**src/rtl/restador_serie_4_bits.sv**
```systemverilog
// Bit-serial 4-bit adder/subtractor.
// One full-adder cell processes the operands LSB first over four clock edges.
// M=1 selects A-B in two's complement: B is inverted on load and the carry
// flip-flop is seeded with 1.
// Result, final carry and signed overflow are registered on the last serial
// edge and held until the next operation completes.
module restador_serie_4_bits (
  input  logic       clock,
  input  logic       reset,
  input  logic       start,
  input  logic       M,
  input  logic [3:0] A,
  input  logic [3:0] B,
  output logic       ready,
  output logic       done,
  output logic [3:0] Resultado,
  output logic       C4,
  output logic       V
);

  typedef enum logic [1:0] {
    IDLE  = 2'd0,
    SHIFT = 2'd1,
    DONE  = 2'd2
  } state_t;

  state_t     state_q, state_d;
  logic [3:0] ra_q, ra_d;
  logic [3:0] rb_q, rb_d;
  logic [3:0] rs_q, rs_d;
  logic       q_q, q_d;
  logic [1:0] cnt_q, cnt_d;
  logic [3:0] res_q, res_d;
  logic       c4_q, c4_d;
  logic       v_q, v_d;

  logic       fa_s;
  logic       fa_cout;

  // Single full-adder cell on the current LSBs and the carry flip-flop.
  always_comb begin
    fa_s    = ra_q[0] ^ rb_q[0] ^ q_q;
    fa_cout = (ra_q[0] & rb_q[0]) | (ra_q[0] & q_q) | (rb_q[0] & q_q);
  end

  // State and datapath registers; reset clears everything and returns to IDLE.
  always_ff @(posedge clock) begin
    if (reset) begin
      state_q <= IDLE;
      ra_q    <= '0;
      rb_q    <= '0;
      rs_q    <= '0;
      q_q     <= 1'b0;
      cnt_q   <= '0;
      res_q   <= '0;
      c4_q    <= 1'b0;
      v_q     <= 1'b0;
    end else begin
      state_q <= state_d;
      ra_q    <= ra_d;
      rb_q    <= rb_d;
      rs_q    <= rs_d;
      q_q     <= q_d;
      cnt_q   <= cnt_d;
      res_q   <= res_d;
      c4_q    <= c4_d;
      v_q     <= v_d;
    end
  end

  // Next-state and datapath update; every register holds unless its state acts.
  always_comb begin
    state_d = state_q;
    ra_d    = ra_q;
    rb_d    = rb_q;
    rs_d    = rs_q;
    q_d     = q_q;
    cnt_d   = cnt_q;
    res_d   = res_q;
    c4_d    = c4_q;
    v_d     = v_q;

    unique case (state_q)
      IDLE: begin
        if (start) begin
          ra_d    = A;
          rb_d    = B ^ {4{M}};
          q_d     = M;
          cnt_d   = '0;
          state_d = SHIFT;
        end
      end

      SHIFT: begin
        ra_d  = {1'b0, ra_q[3:1]};
        rb_d  = {1'b0, rb_q[3:1]};
        rs_d  = {fa_s, rs_q[3:1]};
        q_d   = fa_cout;
        cnt_d = cnt_q + 2'd1;
        if (cnt_q == 2'd3) begin
          // q_q still holds the carry into bit 3 on this edge.
          res_d   = {fa_s, rs_q[3:1]};
          c4_d    = fa_cout;
          v_d     = fa_cout ^ q_q;
          state_d = DONE;
        end
      end

      DONE: begin
        state_d = IDLE;
      end

      default: begin
        state_d = IDLE;
      end
    endcase
  end

  // Handshake and result outputs.
  always_comb begin
    ready     = (state_q == IDLE);
    done      = (state_q == DONE);
    Resultado = res_q;
    C4        = c4_q;
    V         = v_q;
  end

endmodule

```
**config.mk**
```make
export PLATFORM = asap7
export DESIGN_NAME = restador_serie_4_bits
export DESIGN_NICKNAME = d
export VERILOG_FILES = /design/src/rtl/restador_serie_4_bits.sv
export SDC_FILE = /design/constraint.sdc
export NUM_CORES = 1
export LEC_CHECK = 0
export CAP_MARGIN = 5
export CORE_ASPECT_RATIO = 1.4
export CORE_UTILIZATION = 40
export CORNER = BC
export DETAILED_ROUTE_END_ITERATION = 7
export DONT_BUFFER_PORTS = 1
export GPL_ROUTABILITY_DRIVEN = 0
export PLACE_DENSITY = 0.6
export SYNTH_ARGS = -nofsm -noshare
export SYNTH_HDL_FRONTEND = slang
export SYNTH_SLANG_ARGS = --single-unit
```
**constraint.sdc**
```tcl
# times in ps, capacitances in fF
create_clock -name clock -period 135 [get_ports clock]
set_input_delay 27 -clock clock [delete_from_list [all_inputs] [get_ports clock]]
set_output_delay 27 -clock clock [all_outputs]
set_load 5 [all_outputs]
```
==> run metrics, run 1 <==
# diodes 0; post-synth cell types 24; Pwr Density 25800 nW/um2; Cell Rows 26; Residual DRC 0; worst skew pair latency 36 ps; failing checks setup timing; worst-path cell chain BUFx6f -> BUFx6f -> NAND2x2 -> OR4x1 -> BUFx6f -> OAI22x1; Final period util 115%; worst vdd ir 0.00968 V; clk sink count 22; Area contributors post-synth DFFHQNx1 42%, OAI22x1 6.6%, OR3x1 6.2%; RSZ-0062 raised after global routing true; cell-internal power 0.363 mW; syn nets 125; worst stage delay on the critical path 46 ps; core box area 36.4 um2; IO buf count 0; HP Class input pin to register; Clk Tree Root Cell BUFx2; reg2reg start state_q[1]; Die Wd 7.25 um; global-route wire length before repair 418 um; largest family of logic cells by synthesized area compound AO/OA/AOI/OAI gates; switching part of the total power 28.2%; Tot Pwr 0.506 mW; Avg WL per Cell 1.38 um; cell area after synthesis 15.4 um2; Max Cap Violations 0; drt pass-1 iters 2; layout cell share with drive strength beyond 1 43.3%; status complete, but fails checks; Setup Skew 3.40 ps; total track usage 4.78%; actual slew at the worst max-slew pin 51.8 ps; P&R area growth vs syn 26.9%; Max Slew Vio Count 0; Synthesis Warnings 1; pre-CTS setup slack -9.20 ps; Avg Vias per Cell 5.37; P_leak 12.3 nW; number of global-route vias before repair 980; worst setup path endpoint V; Reg power frac 53.9%; Comb pwr share 23.3%; Total Neg Setup Slack -278 ps; cell count after synthesis 112; endpoints failing setup 21; Worst Path Max Fanout 7; worst-path cell with the longest stage delay DFFHQNx1; clock share of power 22.8%; post-synthesis simple-gate area fraction 20.1%; number of H-tree levels 1; Initial Utilization 42.4%; Crit Path Class register to register; Stages on worst setup path 6; xor-xnor portion of the synthesized cell area 5.20%; Util after Layout 53.8%; Final #Nets 148; worst path bufs/invs 3; Die Area 67.7 um2; Final ANT Viol Nets 0; via count 999; I/O Pins 20; largest net degree at the start of global routing 15; fmax 6.45 GHz; Net Switching 0.142 mW; final hold vios 0; 1st-iter DRT viols 26; area leader, netlist DFFHQNx1; grt total ovfl 0; Worst Setup End Kind register; WP data required 160 ps; Worst path most repeated cell BUFx6f; Compound-Gate Fraction of Synth Area 22.0%; CTS tree done; R2R Path End V; Setup crit start kind register; Clock Path Buffers 2; flop-to-flop setup slack -20 ps; Rel. slew slack 83.8%; adder-cell share of the synthesized area 1.32%; final WL 256 um; cells on worst reg2reg path 6; Synth Area per Inst 0.138 um2; share of the synthesized area in the top cell type 41.6%; Seq/Total Area, Yosys 41.6%; Crit. Startpoint state_q[1]; TritonCTS Buffers 3; Synth Register Bits 22; post-DP HPWL 198 um; delay-heaviest family, CP buffers and inverters; WP data arrival 180 ps; PnR worst setup slack -20.1 ps; Clock transition at path regs 31 ps; minimum clock period 155 ps; height of the chip 9.35 um
[layer usage]
metal / up-vias / global-route usage [%] / wire length, um
M1: 417 / - / -
M4: 6 / 2.09 / 20
M7: - / 0 / 0
M6: 0 / 0 / 0
M3: 38 / 9.56 / 130
M2: 538 / 9.89 / 98
M5: 0 / 1.77 / 7
[flip-flops by register name, summed over array words and instances (netlist names)]
signal / flops
rs_q: 3
Resultado: 4
cnt_q: 2
ra_q: 4
state_q: 2
rb_q: 4
q_q: 1
V: 1
C4: 1
[how the worst min path moves through the flow]
| stage | from | to | slack [ps] | depth (start not counted) |
|---|---|---|---|---|
| CTS | reset | C4 | 1 | 2 |
| finish | reset | C4 | 2 | 2 |
| detailed placement | reset | ra_q[2] | 25 | 1 |
| global placement | reset | ra_q[2] | 24 | 1 |
| global route | reset | Resultado[2] | 1 | 2 |
| floorplan | V | V | 34 | 1 |
[cell families (layout without fill, tap and decap cells)]
kind of cell | Yosys count | after routing
XOR/XNOR | 5 | 5
flip-flops | 22 | 22
buffers and inverters | 26 | 48
AO/OA/AOI/OAI | 26 | 26
adder cells (fa/ha/maj) | 1 | 1
AND/OR/NAND/NOR | 32 | 32
[power by group through the flow]
stage / registers (mW) / logic (mW) / clock network (mW)
floorplan: 0.282 / 0.0801 / 0
global placement: 0.282 / 0.0988 / 0
detailed placement: 0.282 / 0.0994 / 0
CTS: 0.272 / 0.113 / 0.117
global route: 0.274 / 0.123 / 0.123
finish: 0.272 / 0.118 / 0.115
[cells in the final DEF, fill, tap and decap left out, types with 3 or more instances in the layout]
cell,n
BUFx6f,9
INVx1,15
NAND3x1,3
OAI22x1,7
NAND2x1,6
OA21x2,3
AND2x4,3
BUFx3,13
BUFx2,6
OR3x1,11
INVx2,3
DFFHQNx1,21
XNOR2x2,5
OA211x2,7
[per-stage QoR]
stage                     hold WS (ps)  area (um2)  cells
after floorplan                   34.3        15.6    112
after global placement            24.4        18.0    172
after detailed placement          24.5        18.0    172
after CTS                         1.47        19.2    185
after global routing              1.15        19.6    186
final                             1.88        19.6    186
[synth_stat cells, drive strengths merged]
library cell  instances
OA21                  3
OAI21                 1
AO32                  1
FA                    1
XNOR2                 5
NOR2                  2
DFFHQN               22
AO21                  3
OR4                   2
OR3                  11
OA211                 7
AOI221                2
AND2                  5
BUF                   7
NAND3                 3
INV                  19
OAI22                 7
NAND2                 8
AOI211                2
OR2                   1
[repair_timing]
action                                  4_1_cts  5_1_grt
pin swaps                                     6       13
endpoints found under the setup margin       14       23
hold endpoints to repair                      8        0
setup buffers                                 7        1
hold buffers                                  3        0
gates resized for setup                       6        6
[final cells by class]
class / count / area, um2
Fill cell: 198 / 16.8
Clock inverter: 1 / 0.0729
Timing Repair Buffer: 25 / 2.67
Sequential cell: 22 / 6.43
Tap cell: 52 / 1.52
Clock buffer: 3 / 0.219
Multi-Input combinational cell: 64 / 7.76
Inverter: 19 / 0.919
Note: power is estimated with default switching activity, not from simulation.
==> run 2, diff against run 1 <==
--- a/config.mk
+++ b/config.mk
@@ -13,6 +13,7 @@
 export DONT_BUFFER_PORTS = 1
 export GPL_ROUTABILITY_DRIVEN = 0
 export PLACE_DENSITY = 0.6
+export SKIP_CTS_REPAIR_TIMING = 1
 export SYNTH_ARGS = -nofsm -noshare
 export SYNTH_HDL_FRONTEND = slang
 export SYNTH_SLANG_ARGS = --single-unit
==> run metrics, run 2 (synthesis results as in run 1) <==
Final period util 122% (+7.4 points); Rel. slew slack 81.9% (-1.9 points); status complete, but fails checks; GRT Max-Usage Layer M2; via count 1011 (+1.2%); layout cell share with drive strength beyond 1 41.0% (-2.2 points); Die Wd 7.25 um (unchanged); Clock transition at path regs 29 ps (-2 ps); worst stage delay on the critical path 48 ps (+2 ps); endpoints failing setup 22 (+4.8%); reg2reg start state_q[1]; Cell Count, Final, Fillers Out 186 (unchanged); Endpoint, Worst Hold ra_q[3]; Die Area 67.7 um2 (unchanged); most common cell after layout, fill and taps aside DFFHQNx1; Worst Setup End Kind output port; placed insts 172 (unchanged); Final ANT Viol Nets 0 (unchanged); total track usage 4.57% (-0.22 points); GR Util M4 2.03% (-0.063 points); grt total ovfl 0 (unchanged); 1st-iter DRT viols 18 (-31%); failing checks setup timing; final hold vios 0 (unchanged); CTS tree done; Min-Delay Path Depth 2 (unchanged); WP data arrival 138 ps (-42 ps); Residual DRC 0 (unchanged); IO buf count 0 (unchanged); WP data required 108 ps (-52 ps); Clock Path Buffers 2 (unchanged); largest net degree at the start of global routing 18 (+3); global-route wire length before repair 403 um (-3.6%); Hold Startpoint start; Setup crit start kind register; hold_ws 3.66 ps (+1.78 ps); switching part of the total power 28.3% (+0.16 points); Clk Tree Root Cell BUFx2; TritonCTS Buffers 3 (unchanged); cell-internal power 0.360 mW (-0.81%); R2R Path End V; Worst Path Max Fanout 3 (-4); actual slew at the worst max-slew pin 58.0 ps (+6.18 ps); # diodes 0 (unchanged); Pwr Density 26100 nW/um2 (+1.0%); number of global-route vias before repair 962 (-1.8%); Final #Nets 148 (unchanged); HP Class input pin to register; pre-CTS setup slack -9.20 ps (unchanged); drt pass-1 iters 2 (unchanged); post-DP HPWL 198 um (unchanged); Comb pwr share 22.7% (-0.6 points); final WL 263 um (+2.7%); flop-to-flop setup slack -23 ps (-3 ps); most frequent cells in the layout 21 x DFFHQNx1, 16 x INVx1, 15 x BUFx3; P&R area growth vs syn 25.0%; Setup Skew 3.34 ps (-0.0627 ps); RSZ-0062 raised after global routing true; Max Cap Violations 0 (unchanged); Reg power frac 54.2% (+0.3 points); fmax 6.06 GHz (-6.1%); M2 usage 9.37% (-0.53 points); Net Switching 0.142 mW (about the same); Worst path most repeated cell BUFx6f; core box area 36.4 um2 (unchanged); # fillers 196 (-1.0%); Max Slew Vio Count 0 (unchanged); worst skew pair latency 36 ps (about the same); Initial Utilization 42.4% (unchanged); Crit Path Class register to output port; Avg WL per Cell 1.41 um (+2.7%); height of the chip 9.35 um (unchanged); GR M3 Demand/Resource 9.06% (-0.50 points); Tot Pwr 0.503 mW (-0.58%); clk sink count 22 (unchanged); PnR worst setup slack -30.1 ps (-9.99 ps); worst-path cell chain BUFx6f -> AND2x4 -> BUFx6f -> BUFx6f; Cell Rows 26 (unchanged); minimum clock period 165 ps (+9.99 ps); Avg Vias per Cell 5.44 (+1.2%); worst-path cell with the longest stage delay DFFHQNx2; number of H-tree levels 1 (unchanged); worst vdd ir 0.00968 V (about the same); cells on worst reg2reg path 6 (unchanged); P_leak 11.8 nW (-4.2%); clock share of power 23.2% (+0.4 points); I/O Pins 20 (unchanged)
## run 2: layout make-up
type,count,area [um2],share of cell area [%]
Clock buffer,3,0.219,1.13
Tap cell,52,1.52,7.87
Sequential cell,22,6.43,33.4
Inverter,19,0.904,4.69
Multi-Input combinational cell,65,7.73,40.1
Timing Repair Buffer,24,2.41,12.5
Clock inverter,1,0.0729,0.378
## run 2: metrics by stage
| stage | cell area [um2] | util, % | setup TNS [ps] |
|---|---|---|---|
| 3_3_place_gp | 18.0 | 49.4 | -44.8 |
| 3_5_place_dp | 18.0 | 49.4 | -61.4 |
| 5_1_grt | 19.3 | 53.0 | -398 |
| 2_1_floorplan | 15.6 | - | -106 |
| 4_1_cts | 18.3 | 50.2 | -158 |
| 6_report | 19.3 | 53.0 | -328 |
## run 2: worst max path at each step
stage                from        to  slack, ps
3_3_place_gp   state_q[0]  cnt_q[1]         -4
4_1_cts        state_q[0]     ready        -41
5_1_grt        state_q[0]     ready        -34
2_1_floorplan  state_q[0]   ra_q[2]         -9
6_report       state_q[0]     ready        -30
3_5_place_dp      rb_q[0]   rs_q[3]         -9
## run 2: worst max-delay path: cells and delay by family, from the launching register on
| family | cells | cell delay (ps) |
|---|---|---|
| buffers and inverters | 3 | 40 |
| DFF | 1 | 48 |
| and+or+nand+nor | 1 | 13 |
## run 2: metal layers
layer / part of all wire, % / vias up / wire (um)
M1: - / 419 / -
M7: 0 / - / 0
M6: 0 / 0 / 0
M3: 51 / 40 / 134
M2: 38 / 546 / 100
M4: 7.6 / 6 / 20
M5: 2.7 / 0 / 7
## run 2: power groups by stage
stage | sequential (mW) | clock [mW] | combinational (mW)
after floorplan | 0.282 | 0 | 0.0801
after global placement | 0.282 | 0 | 0.0988
after detailed placement | 0.282 | 0 | 0.0994
after CTS | 0.273 | 0.117 | 0.0997
after global routing | 0.273 | 0.123 | 0.118
final | 0.272 | 0.116 | 0.114
==> run 3, diff against run 2 <==
--- a/config.mk
+++ b/config.mk
@@ -5,6 +5,7 @@
 export SDC_FILE = /design/constraint.sdc
 export NUM_CORES = 1
 export LEC_CHECK = 0
+export ABC_AREA = 1
 export CAP_MARGIN = 5
 export CORE_ASPECT_RATIO = 1.4
 export CORE_UTILIZATION = 40
==> run metrics, run 3 <==
WP data arrival 125 ps (-13 ps); share of the synthesized area in the top cell type 37.9% (-3.7 points); actual slew at the worst max-slew pin 54.1 ps (-3.91 ps); final hold vios 0 (unchanged); Synthesis Warnings 1 (unchanged); endpoints failing setup 22 (unchanged); placed insts 200 (+16%); fmax 6.57 GHz (+8.5%); worst stage delay on the critical path 55 ps (+7 ps); worst vdd ir 0.00762 V (-21%); syn nets 141 (+13%); Final ANT Viol Nets 0 (unchanged); Util after Layout 54.2% (+1.2 points); cell area after synthesis 16.9 um2 (+9.6%); Pwr Density 24200 nW/um2 (-7.1%); worst path bufs/invs 1 (-2); Clk Tree Root Cell BUFx2; via count 1088 (+7.6%); Async SR Flop Fraction 0% (unchanged); IO buf count 0 (unchanged); drt pass-1 iters 2 (unchanged); post-synthesis simple-gate area fraction 27.0% (+6.9 points); post-DP HPWL 227 um (+14%); Die Area 72.6 um2 (+7.2%); area leader, netlist DFFHQNx1; HP Class input pin to register; worst-path cell chain BUFx6f -> AND2x4; Synth Area per Inst 0.132 um2 (-4.1%); P&R area growth vs syn 32.2%; largest family of logic cells by synthesized area simple AND/OR/NAND/NOR gates; DP Area 20.3 um2 (+13%); core box area 41.2 um2 (+13%); Max Slew Vio Count 0 (unchanged); clk sink count 22 (unchanged); Area contributors post-synth DFFHQNx1 38%, NAND2x1 11%, AOI21x1 7.6%; design area 22.4 um2 (+16%); # diodes 0 (unchanged); Setup Skew 3.08 ps (-0.261 ps); grt total ovfl 0 (unchanged); adder-cell share of the synthesized area 1.21% (-0.12 points); delay-heaviest family, CP flip-flops; largest net degree at the start of global routing 16 (-2); Avg WL per Cell 1.39 um (-1.7%); TritonCTS Buffers 3 (unchanged); cell count after synthesis 128 (+14%); Tot Pwr 0.542 mW (+7.8%); top_reg_cell synth DFFHQNx1; failing checks setup timing; number of global-route vias before repair 1092 (+14%); global-route wire length before repair 485 um (+20%); Max Cap Violations 0 (unchanged); status complete, but fails checks; CTS tree done; final WL 303 um (+15%); Seq/Total Area, Yosys 37.9% (-3.7 points); WL M4 21 um (+5.0%); layout cell share with drive strength beyond 1 36.4% (-4.6 points); number of H-tree levels 1 (unchanged); Clock Path Buffers 2 (unchanged); Crit Path Class register to output port; xor-xnor portion of the synthesized cell area 4.74% (-0.46 points); Final period util 113% (-9.5 points); P_leak 14.5 nW (+22%); M3 WL 160 um (+19%); Final #Nets 176 (+19%); highest routed layer M5; Worst Path Max Fanout 3 (unchanged); Clock transition at path regs 28 ps (about the same); WP data required 108 ps (about the same); minimum clock period 152 ps (-12.9 ps); most frequent cells in the layout 21 x DFFHQNx1, 19 x NAND2x1, 18 x BUFx3; Cell Count, Final, Fillers Out 218 (+17%); Rel. slew slack 83.1% (+1.2 points); Cell Rows 28 (+7.7%); post-synth cell types 24 (unchanged); Worst Setup End Kind output port; total track usage 5.19% (+0.62 points); M2 Wirelength 109 um (+9.0%); worst-path cell with the longest stage delay DFFHQNx2; I/O Pins 20 (unchanged); Compound-Gate Fraction of Synth Area 21.3% (-0.73 points); Avg Vias per Cell 4.99 (-8.2%); RSZ-0062 raised after global routing true; Synth Register Bits 22 (unchanged); most common cell after layout, fill and taps aside DFFHQNx1; most numerous cell in the Yosys netlist DFFHQNx1; worst skew pair latency 35 ps (about the same); height of the chip 9.69 um (+3.7%); PnR worst setup slack -17.2 ps (+12.9 ps); synth cell count leaders 22 x DFFHQNx1, 21 x NAND2x1, 16 x INVx1, 11 x AOI21x1, 11 x NOR2x1; Die Wd 7.50 um (+3.4%); Residual DRC 0 (unchanged); Initial Utilization 41.0% (-1.4 points); 1st-iter DRT viols 2 (-16); Setup crit start kind register
## run 3: area by class of cell
cell class	count	area (um2)
clock buffers	4	0.292
fillers	214	18.9
inverters	18	0.860
multi-input cells	83	9.52
flip-flops and latches	22	6.43
well taps	56	1.63
repair buffers	35	3.62
## run 3: stage by stage
step	setup TNS (ps)	setup WS [ps]	hold slack (ps)
2_1_floorplan	-279	-23.0	27.9
4_1_cts	-49.3	-25.5	-17.3
3_5_place_dp	-7.96	-3.58	23.5
3_3_place_gp	-3.68	-1.38	23.6
5_1_grt	-342	-20.6	1.33
6_report	-240	-17.2	2.33
## run 3: worst register-to-register path: cells and delay by family, from the launching register on
kind | cells | stage delay [ps]
AOI/OAI and AO/OA | 2 | 21
and+or+nand+nor | 2 | 25
buffers and inverters | 3 | 42
DFF | 1 | 55
## run 3: routing by layer
| metal | vias to the layer above | global-route usage, % |
|---|---|---|
| M7 | - | 0 |
| M4 | 16 | 2.34 |
| M3 | 43 | 10.9 |
| M6 | 0 | 0 |
| M5 | 0 | 2.22 |
| M2 | 559 | 9.63 |
| M1 | 470 | - |
## run 3: worst paths after layout
check / cells after the start / from / endpoint / slack [ps]
setup / recovery: 2 / state_q[0] / ready / -17
hold / removal: 2 / reset / state_q[1] / 2
setup reg to reg: 7 / state_q[0] / Resultado[0] / -16
hold reg to reg: 1 / rs_q[1] / Resultado[0] / 36
## run 3: power by group
part	internal (mW)	switching (mW)
logic	0.0755	0.0767
registers	0.264	0.0109
clock network	0.0398	0.0748
total	0.379	0.162
## run 3: kinds of logic after synthesis
group / Yosys count
DFF: 22
buffers and inverters: 23
adders and majority gates: 1
and+or+nand+nor: 46
xor gates and xnor gates: 5
AOI/OAI and AO/OA: 31
